`src/rtl/branch_compare_seq.sv`:
```
// Multi-cycle branch comparator: scans operands CHUNK bits per cycle from the MSB down.
// Define CMP_EARLY_EXIT_EN to finish at the first differing chunk instead of a constant-time scan.
module branch_compare_seq #(
    parameter int unsigned WIDTH = 32,
    parameter int unsigned CHUNK = 8
) (
    input  logic             clk,
    input  logic             rst_n,
    input  logic             i_valid,
    output logic             o_ready,
    input  logic [WIDTH-1:0] a,
    input  logic [WIDTH-1:0] b,
    input  logic [2:0]       funct3,
    input  logic             i_flush,
    output logic             o_valid,
    input  logic             i_ready,
    output logic             o_a_lt_b,
    output logic             o_a_eq_b,
    output logic             o_taken,
    output logic             o_illegal
);
    localparam int unsigned NCHUNK = WIDTH / CHUNK;
    localparam int unsigned IDXW = (NCHUNK > 1) ? $clog2(NCHUNK) : 1;
    localparam logic [IDXW-1:0] IDX_TOP = IDXW'(NCHUNK - 1);
    localparam logic [WIDTH-1:0] MSB_MASK = {1'b1, {(WIDTH-1){1'b0}}};

    if (WIDTH % CHUNK != 0) begin : g_width_check
        $error("WIDTH must be a multiple of CHUNK");
    end

    typedef enum logic [1:0] {StIdle, StCmp, StDone} state_e;

    state_e          state_q;
    logic [WIDTH-1:0] a_q, b_q;
    logic [2:0]      f3_q;
    logic [IDXW-1:0] idx_q;

    logic [CHUNK-1:0] ca, cb;
    logic             diff, chunk_lt;
    logic             done_now, fin_lt, fin_eq, fin_taken, fin_illegal;

`ifndef CMP_EARLY_EXIT_EN
    // First differing chunk decides lt; later chunks cannot override it.
    logic found_q, lt_q;
`endif

    assign o_ready = (state_q == StIdle);

    always_comb begin
        ca       = a_q[int'(idx_q)*CHUNK +: CHUNK];
        cb       = b_q[int'(idx_q)*CHUNK +: CHUNK];
        diff     = (ca != cb);
        chunk_lt = (ca < cb);
`ifdef CMP_EARLY_EXIT_EN
        done_now = diff || (idx_q == '0);
        fin_lt   = diff && chunk_lt;
        fin_eq   = !diff;
`else
        done_now = (idx_q == '0);
        fin_lt   = found_q ? lt_q : (diff && chunk_lt);
        fin_eq   = !found_q && !diff;
`endif
        fin_illegal = (f3_q[2:1] == 2'b01);
        case (f3_q)
            3'b000:         fin_taken = fin_eq;
            3'b001:         fin_taken = !fin_eq;
            3'b100, 3'b110: fin_taken = fin_lt;
            3'b101, 3'b111: fin_taken = !fin_lt;
            default:        fin_taken = 1'b0;
        endcase
    end

    always_ff @(posedge clk or negedge rst_n) begin
        if (!rst_n) begin
            state_q   <= StIdle;
            a_q       <= '0;
            b_q       <= '0;
            f3_q      <= '0;
            idx_q     <= IDX_TOP;
            o_valid   <= 1'b0;
            o_a_lt_b  <= 1'b0;
            o_a_eq_b  <= 1'b0;
            o_taken   <= 1'b0;
            o_illegal <= 1'b0;
`ifndef CMP_EARLY_EXIT_EN
            found_q   <= 1'b0;
            lt_q      <= 1'b0;
`endif
        end else if (i_flush) begin
            state_q <= StIdle;
            idx_q   <= IDX_TOP;
            o_valid <= 1'b0;
        end else begin
            case (state_q)
                StIdle: begin
                    if (i_valid) begin
                        // Flipping the sign bits maps signed order onto unsigned order.
                        a_q     <= funct3[1] ? a : (a ^ MSB_MASK);
                        b_q     <= funct3[1] ? b : (b ^ MSB_MASK);
                        f3_q    <= funct3;
                        idx_q   <= IDX_TOP;
                        state_q <= StCmp;
`ifndef CMP_EARLY_EXIT_EN
                        found_q <= 1'b0;
                        lt_q    <= 1'b0;
`endif
                    end
                end
                StCmp: begin
                    if (done_now) begin
                        o_a_lt_b  <= fin_lt;
                        o_a_eq_b  <= fin_eq;
                        o_taken   <= fin_taken;
                        o_illegal <= fin_illegal;
                        o_valid   <= 1'b1;
                        state_q   <= StDone;
                    end else begin
                        idx_q <= idx_q - 1'b1;
`ifndef CMP_EARLY_EXIT_EN
                        if (!found_q && diff) begin
                            found_q <= 1'b1;
                            lt_q    <= chunk_lt;
                        end
`endif
                    end
                end
                StDone: begin
                    if (i_ready) begin
                        o_valid <= 1'b0;
                        idx_q   <= IDX_TOP;
                        state_q <= StIdle;
                    end
                end
                default: state_q <= StIdle;
            endcase
        end
    end
endmodule
```
`config.mk`:
```
export PLATFORM = ihp-sg13g2
export DESIGN_NAME = branch_compare_seq
export DESIGN_NICKNAME = d
export VERILOG_FILES = /design/src/rtl/branch_compare_seq.sv
export SDC_FILE = /design/constraint.sdc
export NUM_CORES = 1
export LEC_CHECK = 0
export BUFFER_PORTS_ARGS = -buffer_cell sg13g2_buf_2
export CAP_MARGIN = 15
export CORE_ASPECT_RATIO = 0.9
export CORE_MARGIN = 20
export CORE_UTILIZATION = 50
export CTS_CLUSTER_DIAMETER = 150
export CTS_CLUSTER_SIZE = 5
export DETAILED_ROUTE_END_ITERATION = 10
export PLACE_DENSITY_LB_ADDON = 0.2
export SYNTH_ARGS = -nofsm -noshare
export SYNTH_HDL_FRONTEND = slang
export SYNTH_SLANG_ARGS = --single-unit
```
`constraint.sdc`:
```
create_clock -name clk -period 2 [get_ports clk]
set_input_delay 0.4 -clock clk [delete_from_list [all_inputs] [get_ports clk]]
set_output_delay 0.4 -clock clk [all_outputs]
set_load 0.01 [all_outputs]
```
# Word-level counts from Yosys, hierarchy flattened
# Index checks and enable logic that the tools add are counted.
totals:
  reg_bits: 78
  input_bits: 72
  word_cells: 81
classes:
  add_sub_neg: 1
  order_cmp: 1
  n_eq_ne: 16
  shift: 2
  n_mux: 25
  bitwise: 3
  reduce_logical: 21
ops:
  columns: ["operator", "count"]
  rows:
  - ["$mux 32", 2]
  - ["$shiftx 32x6->8", 2]
  - ["$mux 2", 8]
  - ["$eq 3x3->1 const B", 4]
  - ["$pmux 2 s3", 2]
  - ["$reduce_and 3->1", 4]
  - ["$mux 1", 9]
  - ["$ne 3x3->1 const B", 3]
  - ["$lt 8x8->1", 1]
  - ["$ne 8x8->1", 1]
  - ["$ne 2x2->1 const B", 3]
  - ["$pmux 1 s2", 3]
  - ["$reduce_and 5->1", 1]
  - ["$eq 2x1->1 const B", 2]
  - ["$logic_not 1->1", 4]
  - ["$logic_not 2->1", 2]
  - ["$pmux 1 s4", 1]
  - ["$reduce_and 4->1", 1]
  - ["$reduce_bool 4->1", 1]
  - ["$reduce_or 2->1", 2]
  - ["$eq 3x1->1 const B", 1]
  - ["$logic_and 1x1->1", 3]
  - ["$logic_not 3->1", 1]
  - ["$ne 3x2->1 const B", 1]
  - ["other kinds (5)", 7]

# Depth between registers and ports, before layout
# Gate-level depths: netlist of run 1.
depth:
  ltp_word: 6
  depth_mapped: 9
  depth_no_buf: 7

# Worst setup path after synthesis of run 1
# No wires, ideal clock.
synth_path:
  path_type: "reg2reg"
  from: "register idx_q[0]"
  to: "register o_taken"
  t_arrival_ps: 1297
  path_slack_ps: 582
  path_stages_with_launch: 10
  path_buffers: 2
  synth_period_minus_slack_ps: 1418
  path_cell_list: "dfrbpq_1 -> buf_16 -> buf_8 -> mux4_1 -> xnor2_1 -> nand4_1 -> nor2_1 -> mux2_2 -> a21o_1 -> nand3_1"
synth_via:
  elab_chain_len: 6
synth_lines:
  columns: ["element", "line_no", "source"]
  rows:
  - ["start, declared", "36", "logic [IDXW-1:0] idx_q;"]
  - ["start signal, assigned", "118", "idx_q <= idx_q - 1'b1;"]
  - ["$shiftx 32x6->8 (on tied branches)", "50, 51", null]
  - ["$lt 8x8->1 or $ne 8x8->1 (tied branches)", "53, 52", null]
  - ["$logic_and 1x1->1 or $logic_not 1->1 (tied branches)", "60, 61", null]
  - ["$mux 1 or $logic_and 1x1->1 (tied branches)", "60, 61", null]
  - ["$logic_not 1->1 (on tied branches)", "68, 66", null]
  - ["$pmux 1 s4", "64", "case (f3_q)"]
  - ["end signal, assigned", "113", "o_taken <= fin_taken;"]
  - ["end, declared", "19", "output logic o_taken,"]
# Several ways; a longest one is shown, not always the timed one.
# A chain may end at the register's enable or synchronous reset.

# Worst setup path after layout of run 1
layout_path:
  from: "register idx_q[1]"
  to: "register o_taken"
# The elaborated chain is that of the path after synthesis.

==> flow_metrics.env, run 1 <==
export IMPL_synth_common_cells="78 x dfrbpq_1, 67 x mux2_1, 16 x mux4_1"
export IMPL_synth_top_area_share=0.564
export IMPL_rows=28
export IMPL_overflow=0
export IMPL_cap_viol_max_count=0
export IMPL_synthXorXnorAreaFrac=0.0214
export IMPL_grt_pass1_wl_mm=18.5
export IMPL_dpl_hpwl_mm=9.61
export IMPL_sw_frac_of_total=0.177
export IMPL_synth_cell_types=29
export IMPL_start_kind="flip-flop"
export IMPL_synth_area_leader_cell="dfrbpq_1"
export IMPL_initial_core_util=0.523
export IMPL_nets=461
export IMPL_tightest_slew_ns=0.252
export IMPL_yosys_warnings=1
export IMPL_antenna_found_initial=0
export IMPL_synthesis_area_mm2=0.00677
export IMPL_drv_fanout=1
export IMPL_intPower_mw=3.37
export IMPL_drcViolationCount=0
export IMPL_hold_slack_ns=0.248
export IMPL_fin_crit_ns=1.77
export IMPL_synth_most_common_cell="dfrbpq_1"
export IMPL_cts_tree="built"
export IMPL_max_stage_delay_ns=0.27
export IMPL_seqCellArea_mm2=0.00382
export IMPL_critical_path_class="flip-flop to flip-flop"
export IMPL_grt_pass1_vias=2778
export IMPL_synth_seq_cells=78
export IMPL_fin_ws_ns=0.225
export IMPL_die_h_um=150
export IMPL_cts_htree_levels=4
export IMPL_path_max_fanout=7
export IMPL_instances_no_fill=389
export IMPL_setup_violations=0
export IMPL_cts_sinks=78
export IMPL_required_ns=2.22
export IMPL_tap_cells=0
export IMPL_globalRouteTotalUtil=0.0691
export IMPL_synth_nets=346
export IMPL_fp_dieW_um=163
export IMPL_clock_path_buffers=2
export IMPL_min_path_type="input pin to flip-flop"
export IMPL_max_slew_margin=0.900
export IMPL_final_period_utilization=0.887
export IMPL_crit_arrival_ns=1.99
export IMPL_finalHoldViolCount=0
export IMPL_rsz0062_at_grt="no"
export IMPL_fmaxAchievable_mhz=564
export IMPL_endpoint_kind="flip-flop"
export IMPL_wirelength_mm=11.9
export IMPL_violations="max-fanout violations"
export IMPL_leakagePower_nw=367
export IMPL_clk_pin_slew_ns=0.03
export IMPL_finalMaxSlewViolations=0
export IMPL_avgRoutedWirePerCell_um=30.6
export IMPL_avgViaCountPerCell=6.29
export IMPL_ctsResizeCount=0
export IMPL_combPwrFrac=0.131
export IMPL_via_count=2445
export IMPL_ant_nets=0
export IMPL_synth_compound_area_frac=0.0332
export IMPL_pre_cts_ws_ns=0.246
export IMPL_fill_cells=645
export IMPL_first_iter_violations=90
export IMPL_postCtsSetupRepairBufs=0
export IMPL_dp_cells=370
export IMPL_outcome="finished with violations"
export IMPL_synth_comb_area_leader="multiplexers"
export IMPL_synthToLayoutAreaGrowth_pct=17.4
export IMPL_crit_chain="buf_1, buf_1, mux4_1, xnor2_1, nand4_1, nor2_1, mux2_2, a21o_1, nand3_1"
export IMPL_path_common_cell="buf_1"
export IMPL_clockPowerShare=0.246
export IMPL_synth_area_leaders="dfrbpq_1 56%, mux2_1 18%, mux4_1 9.0%"
export IMPL_finalWeightedCongestion=0.512
export IMPL_synth_flop_cell="dfrbpq_1"
export IMPL_pin_count=78
export IMPL_multi_input_area_mm2=0.00273
export IMPL_die_area_mm2=0.0245
export IMPL_diodes=0
export IMPL_final_setup_tns_ns=0
export IMPL_insertion_delay_ns=0.34
export IMPL_drive_gt1_frac=0.257
export IMPL_io_buffers=77
export IMPL_synthMuxAreaShare=0.273
export IMPL_grt_start_max_net_pins=17
export IMPL_postSynthAreaPerCell_um2=24.7
export IMPL_firstDrtPassIters=4
export IMPL_clockRootBuffer="buf_4"
export IMPL_numCtsBuffers=17
export IMPL_coreArea_mm2=0.0130
export IMPL_p_switching_uw=725
export IMPL_synth_seq_area_share=0.564
export IMPL_synth_simple_area_share=0.0764
export IMPL_fin_skew_ns=0.00731
export IMPL_peakVddDrop_v=0.00750
export IMPL_p_seq_frac=0.623
export IMPL_syn_inst=274
export IMPL_cpMaxStageDelayCell="dfrbpq_1"
export IMPL_p_per_area_mw_per_mm2=515
export IMPL_cts_hold_repair_buffers=0
-- metal layers --
layer	track usage	vias up	wire [µm]
Metal1	-	1308	-
Metal4	0	0	89
Metal5	0	-	0
Metal3	0.110	21	5230
Metal2	0.175	1116	6590
-- critical path: cells and delay by family (launching register included) --
family                 cells  cell delay [ns]
XOR/XNOR                   1             0.11
AND/OR/NAND/NOR            3             0.32
flip-flops                 1             0.27
multiplexers               2             0.43
AO/OA/AOI/OAI              1             0.11
buffers and inverters      2             0.40
-- sequential cells by signal, indices dropped and copies added (netlist names) --
name / count
b_q: 32
o_a_eq_b: 1
a_q: 32
lt_q: 1
state_q: 2
found_q: 1
f3_q: 3
o_illegal: 1
o_a_lt_b: 1
o_taken: 1
o_valid: 1
idx_q: 2
-- cells by family after synthesis --
family          after synthesis
mux                          84
flops                        78
simple gates                 56
compound gates               23
xor+xnor                     10
buf+inv                      23
-- metrics by stage --
stage	instance area [µm²]	utilization	total power, mW
2_1_floorplan	6770	-	2.92
3_3_place_gp	7540	0.582	3.10
3_5_place_dp	7540	0.582	3.11
4_1_cts	7950	0.613	4.12
5_1_grt	7950	0.613	4.24
6_report	7950	0.613	4.10
-- power groups by stage --
stage	sequential, mW	combinational [mW]	clock, mW
final	2.55	0.537	1.01
after global routing	2.57	0.591	1.07
after CTS	2.56	0.540	1.02
after detailed placement	2.58	0.538	0
after global placement	2.58	0.521	0
after floorplan	2.53	0.398	0
-- area by class of cell --
type / count / area share
Multi-Input combinational cell: 173 / 0.344
Sequential cell: 78 / 0.481
Timing Repair Buffer: 108 / 0.117
Clock inverter: 2 / 0.00137
Inverter: 11 / 0.00753
Clock buffer: 17 / 0.0493
-- placed cells by master (no fill, tap or decap), types with 3 or more instances in the layout --
cell type / n
buf_2: 81
dfrbpq_1: 78
mux2_1: 67
buf_1: 27
mux4_1: 16
buf_8: 16
inv_1: 13
o21ai_1: 9
a21oi_1: 9
nand2_1: 9
nor2_1: 8
xnor2_1: 8
nor2b_1: 8
nand2b_1: 7
nand4_1: 5
nand3_1: 5
nor3_1: 4
or3_1: 3
-- final timing paths --
check | startpoint | end | slack, ns | depth (start not counted)
setup / recovery | idx_q[1]$_DFFE_PN1P_ | o_taken$_DFFE_PN0P_ | 0.23 | 9
hold / removal | i_flush | o_valid$_DFFE_PN0P_ | 0.25 | 2
setup reg to reg | idx_q[1]$_DFFE_PN1P_ | o_taken$_DFFE_PN0P_ | 0.23 | 9
hold reg to reg | o_illegal$_DFFE_PN0P_ | o_illegal$_DFFE_PN0P_ | 0.29 | 2
max in group asynchronous | rst_n | b_q[28]$_DFFE_PN0P_ | 1.17 | 3
min in group asynchronous | rst_n | a_q[30]$_DFFE_PN0P_ | 0.31 | 1
(Power assumes the default switching activity.)
==> run 2, diff against run 1 <==
--- a/config.mk
+++ b/config.mk
@@ -9,5 +9,5 @@
 export CAP_MARGIN = 15
 export CORE_ASPECT_RATIO = 0.9
-export CORE_MARGIN = 20
+export CORE_MARGIN = 18
 export CORE_UTILIZATION = 50
 export CTS_CLUSTER_DIAMETER = 150
==> constraint.sdc (replaced) <==
create_clock -name clk -period 2 [get_ports clk]
set_input_delay 0.4 -clock clk [delete_from_list [all_inputs] [get_ports clk]]
set_output_delay 0.4 -clock clk [all_outputs]
set_load 0.05 [all_outputs]
==> run 2 against run 1 <==
Sequential power is essentially flat. Worst hold slack lost 0.014 ns. Via count shrank 1.6%. Critical path type unchanged. Core utilization is essentially flat. First-iteration DRC count grew 69%. Non-clock buffer count is the same. Sequential cell count is the same. Die area shrank 5.1%. The run still ends with max-fanout violations unresolved.
==> flow_metrics.env, run 2 (same netlist as run 1, synthesis figures left out) <==
export IMPL_outcome="finished with violations"
export IMPL_violations="max-fanout violations"
export IMPL_required_ns=2.22
export IMPL_hold_slack_ns=0.234
export IMPL_r2r_end="lt_q$_DFFE_PN0P_"
export IMPL_endpoint_kind="flip-flop"
export IMPL_synthToLayoutAreaGrowth_pct=17.5
export IMPL_drv_fanout=1
export IMPL_grt_pass1_wl_mm=18.6
export IMPL_firstDrtPassIters=4
export IMPL_drive_gt1_frac=0.265
export IMPL_insertion_delay_ns=0.33
export IMPL_peakVddDrop_v=0.00483
export IMPL_r2r_setup_slack_ns=0.36
export IMPL_setup_violations=0
export IMPL_coreArea_mm2=0.0130
export IMPL_fp_dieW_um=159
export IMPL_dpl_hpwl_mm=9.55
export IMPL_avgViaCountPerCell=6.19
export IMPL_globalRouteTotalUtil=0.0725
export IMPL_max_stage_delay_ns=0.30
export IMPL_antenna_found_initial=0
export IMPL_pin_count=78
export IMPL_die_area_mm2=0.0232
export IMPL_finalMaxSlewViolations=0
export IMPL_first_iter_violations=152
export IMPL_path_depth=8
export IMPL_max_slew_margin=0.906
export IMPL_path_max_fanout=8
export IMPL_overflow=0
export IMPL_min_path_type="input pin to flip-flop"
export IMPL_critical_path_class="flip-flop to flip-flop"
export IMPL_cap_viol_max_count=0
export IMPL_drcViolationCount=0
export IMPL_avgRoutedWirePerCell_um=30.5
export IMPL_tap_cells=0
export IMPL_finalHoldViolCount=0
export IMPL_cts_htree_levels=4
export IMPL_cpMaxStageDelayCell="dfrbpq_1"
export IMPL_cp_startpoint="idx_q[1]$_DFFE_PN1P_"
export IMPL_cts_hold_repair_buffers=0
export IMPL_clk_pin_slew_ns=0.03
export IMPL_reg_top3="a_q (32), b_q (32), f3_q (3)"
export IMPL_die_h_um=146
export IMPL_tightest_slew_ns=0.237
export IMPL_cts_tree="built"
export IMPL_crit_chain="buf_1, mux4_1, xnor2_1, nand4_1, a21oi_1, nand4_1, and3_1, mux2_1"
export IMPL_postCtsSetupRepairBufs=0
export IMPL_fin_skew_ns=0.00290
export IMPL_crit_arrival_ns=1.86
export IMPL_start_kind="flip-flop"
export IMPL_cp_endpoint="lt_q$_DFFE_PN0P_"
export IMPL_seqCellArea_mm2=0.00382
export IMPL_postLayoutCoreUtil=0.614
export IMPL_diodes=0
export IMPL_via_count=2407
export IMPL_rsz0062_at_grt="no"
export IMPL_wirelength_mm=11.9
export IMPL_grt_start_max_net_pins=17
export IMPL_cts_sinks=78
export IMPL_r2r_start="idx_q[1]$_DFFE_PN1P_"
export IMPL_final_setup_tns_ns=0
export IMPL_leakagePower_nw=372
export IMPL_fmaxAchievable_mhz=610
export IMPL_clockRootBuffer="buf_4"
export IMPL_ant_nets=0
export IMPL_critical_path_top_delay_family="simple AND/OR/NAND/NOR gates"
export IMPL_multi_input_area_mm2=0.00273
export IMPL_clock_path_buffers=2
export IMPL_p_per_area_mw_per_mm2=517
export IMPL_nets=461
export IMPL_most_common_layout_cells="84 x buf_2, 78 x dfrbpq_1, 67 x mux2_1"
export IMPL_io_buffers=77
export IMPL_path_common_cell="nand4_1"
export IMPL_initial_core_util=0.523
export IMPL_finalWeightedCongestion=0.513
export IMPL_ctsResizeCount=0
export IMPL_grt_pass1_vias=2731
export IMPL_critPathBufInv=1
export IMPL_ff2ff_path_depth=8
export IMPL_final_common_cell="buf_2"
export IMPL_fill_cells=620
export IMPL_final_period_utilization=0.820
export IMPL_fin_crit_ns=1.64
export IMPL_rows=28
export IMPL_numCtsBuffers=17
export IMPL_hold_start="i_flush"
[run 2: changes by cell type in the layout (fill, tap and decap cells not counted)]
cell   delta
buf_1     -3
buf_2     +3
[run 2: cell type report]
class | instances | share of cell area
inverter | 11 | 0.00753
multi-input combinational | 173 | 0.344
clock inverter | 2 | 0.00137
timing repair buffer | 108 | 0.118
clock buffer | 17 | 0.0493
sequential | 78 | 0.480
[run 2: worst register-to-register path, stage by stage, from the launching register on]
cell and delay [ns]:
dfrbpq_1 0.30, buf_1 0.22, mux4_1 0.22, xnor2_1 0.09, nand4_1 0.16, a21oi_1 0.10
nand4_1 0.19, and3_1 0.14, mux2_1 0.11
[run 2: worst min-delay path by stage]
stage          cells past startpoint               endpoint
6_report                           2    o_valid$_DFFE_PN0P_
5_1_grt                            2    o_valid$_DFFE_PN0P_
4_1_cts                            2    o_valid$_DFFE_PN0P_
3_5_place_dp                       2  o_illegal$_DFFE_PN0P_
3_3_place_gp                       2  o_illegal$_DFFE_PN0P_
2_1_floorplan                      2    a_q[31]$_DFFE_PN0P_
[run 2: report_power, final]
| group | internal (mW) | switching (mW) | total (mW) |
|---|---|---|---|
| clock | 0.605 | 0.392 | 0.997 |
| sequential | 2.44 | 0.117 | 2.55 |
| combinational | 0.328 | 0.229 | 0.557 |
[run 2: routing by layer]
layer | global-route usage | routed length (µm) | vias up
Metal1 | - | - | 1309
Metal2 | 0.186 | 6560 | 1056
Metal3 | 0.113 | 5130 | 42
Metal4 | 0 | 168 | 0
Metal5 | 0 | 0 | -
[run 2: metrics by stage]
stage / setup WS (ns) / total power, mW / std cells / instance area, µm²
5_1_grt: 0.231 / 4.27 / 389 / 7950
3_5_place_dp: 0.373 / 3.13 / 370 / 7550
3_3_place_gp: 0.401 / 3.12 / 370 / 7550
4_1_cts: 0.362 / 4.13 / 389 / 7950
2_1_floorplan: 0.515 / 2.94 / 274 / 6770
6_report: 0.360 / 4.11 / 389 / 7950
==> run 3, diff against run 2 <==
clock period = 1.5 ns   (was 2 ns; I/O delays follow)
==> run 3 against run 2 <==
First-iteration DRC count fell by 23%. Core utilization increased by 1.3 points. The run ends with max-fanout violations, negative setup slack unresolved. Worst hold slack lost 0.094 ns. Sequential share of layout area fell by 0.96 points.
==> flow_metrics.env, run 3 (same netlist as run 1, synthesis figures left out) <==
export IMPL_outcome="finished with violations"
export IMPL_violations="max-fanout violations, negative setup slack"
export IMPL_firstDrtPassIters=4
export IMPL_die_h_um=146
export IMPL_nets=477
export IMPL_path_max_fanout=6
export IMPL_r2r_end="lt_q$_DFFE_PN0P_"
export IMPL_fin_crit_ns=1.52
export IMPL_pin_count=78
export IMPL_dpl_hpwl_mm=9.44
export IMPL_clk_pin_slew_ns=0.03
export IMPL_wirelength_mm=11.7
export IMPL_fill_cells=632
export IMPL_cts_tree="built"
export IMPL_hold_path_depth=2
export IMPL_cap_viol_max_count=0
export IMPL_overflow=0
export IMPL_grt_start_max_net_pins=17
export IMPL_final_common_cell="buf_2"
export IMPL_synthToLayoutAreaGrowth_pct=19.9
export IMPL_wirelength_metal2_mm=6.50
export IMPL_drive_gt1_frac=0.264
export IMPL_multi_input_area_mm2=0.00274
export IMPL_final_period_utilization=1.01
export IMPL_insertion_delay_ns=0.34
export IMPL_dp_cells=381
export IMPL_numCtsBuffers=17
export IMPL_tightest_slew_ns=0.228
export IMPL_setup_violations=3
export IMPL_hold_start="i_flush"
export IMPL_p_per_area_mw_per_mm2=679
export IMPL_ff2ff_path_depth=8
export IMPL_r2r_start="idx_q[0]$_DFFE_PN1P_"
export IMPL_max_slew_margin=0.909
export IMPL_io_buffers=77
export IMPL_instances_no_fill=405
export IMPL_holdPathEnd="o_valid$_DFFE_PN0P_"
export IMPL_leakagePower_nw=360
export IMPL_route_metal3_wl_mm=5.07
export IMPL_finalMaxSlewViolations=0
export IMPL_dr_wl_metal4_um=84
export IMPL_diodes=0
export IMPL_critical_path_class="flip-flop to flip-flop"
export IMPL_antenna_found_initial=0
export IMPL_rsz0062_at_grt="yes"
export IMPL_first_iter_violations=117
export IMPL_drv_fanout=1
export IMPL_final_setup_tns_ns=-0.0250
export IMPL_stdcell_area_mm2=0.00812
export IMPL_fmaxAchievable_mhz=659
export IMPL_fp_dieW_um=159
export IMPL_die_area_mm2=0.0232
export IMPL_rows=28
export IMPL_clockRootBuffer="buf_4"
export IMPL_avgRoutedWirePerCell_um=28.8
export IMPL_fin_skew_ns=0.00364
export IMPL_clock_path_buffers=2
export IMPL_fin_ws_ns=-0.0167
export IMPL_drcViolationCount=0
export IMPL_required_ns=1.72
export IMPL_initial_core_util=0.523
export IMPL_finalHoldViolCount=0
export IMPL_grt_pass1_wl_mm=18.2
export IMPL_reg_top3="a_q (32), b_q (32), f3_q (3)"
export IMPL_endpoint_kind="flip-flop"
export IMPL_hold_slack_ns=0.140
export IMPL_seqCellArea_mm2=0.00382
export IMPL_cts_sinks=78
export IMPL_globalRouteTotalUtil=0.0708
export IMPL_min_path_type="input pin to flip-flop"
export IMPL_r2r_setup_slack_ns=-0.02
export IMPL_avgViaCountPerCell=6.02
export IMPL_via_count=2438
export IMPL_coreArea_mm2=0.0130
export IMPL_ant_nets=0
export IMPL_cts_htree_levels=4
export IMPL_finalWeightedCongestion=0.500
export IMPL_tap_cells=0
export IMPL_crit_arrival_ns=1.73
export IMPL_postPlaceCellArea_mm2=0.00766
export IMPL_most_common_layout_cells="82 x buf_2, 77 x dfrbpq_1, 67 x mux2_1"
export IMPL_grt_pass1_vias=2740
export IMPL_start_kind="flip-flop"
export IMPL_peakVddDrop_v=0.00923
[run 3: final cells by class]
cell class / count / area share
multi-input combinational: 173 / 0.337
timing repair buffer: 124 / 0.135
clock buffer: 17 / 0.0483
sequential: 78 / 0.471
clock inverter: 2 / 0.00134
inverter: 11 / 0.00738
[run 3: critical path: stages (launching register included)]
cell and delay, ns:
dfrbpq_2 0.21, buf_8 0.10, mux4_1 0.29, xnor2_1 0.10
nand4_1 0.18, a21oi_1 0.11, nand4_1 0.17, and3_1 0.13
mux2_1 0.11
[run 3: worst max path at each step]
stage                                 from             endpoint  slack, ns
finish                idx_q[0]$_DFFE_PN1P_     lt_q$_DFFE_PN0P_      -0.02
global route          idx_q[0]$_DFFE_PN1P_  o_taken$_DFFE_PN0P_      -0.13
CTS                   idx_q[0]$_DFFE_PN1P_  o_taken$_DFFE_PN0P_      -0.01
detailed placement    idx_q[0]$_DFFE_PN1P_  o_taken$_DFFE_PN0P_      -0.07
global placement      idx_q[0]$_DFFE_PN1P_  o_taken$_DFFE_PN0P_      0.008
floorplan           state_q[0]$_DFFE_PN0P_  a_q[24]$_DFFE_PN0P_       0.02
[run 3: where the power goes]
| group | total [mW] | internal, mW | switching [mW] |
|---|---|---|---|
| clock | 1.34 | 0.807 | 0.533 |
| sequential | 3.40 | 3.25 | 0.148 |
| combinational | 0.770 | 0.459 | 0.311 |
| total | 5.51 | 4.52 | 0.992 |
[run 3: what timing repair did]
| item | in CTS | in global routing |
|---|---|---|
| hold buffers | 0 | 0 |
| gates resized for setup | 3 | 1 |
| setup buffers | 2 | 3 |
| setup endpoints to repair | 4 | 5 |
| pin swaps | 3 | 4 |
| endpoints found under the hold margin | 0 | 0 |
[run 3: per-stage QoR]
| stage | setup slack [ns] | power (mW) | util |
|---|---|---|---|
| global placement | 0.00820 | 4.17 | 0.591 |
| global route | -0.134 | 5.72 | 0.627 |
| CTS | -0.0150 | 5.53 | 0.625 |
| floorplan | 0.0151 | 3.92 | - |
| detailed placement | -0.0658 | 4.19 | 0.591 |
| finish | -0.0167 | 5.51 | 0.627 |
[run 3: metal layers]
layer	vias to the layer above	share of wire	GRT usage
Metal5	-	0	0
Metal4	0	0.0072	0
Metal3	26	0.44	0.113
Metal2	1074	0.56	0.178
Metal1	1338	-	-
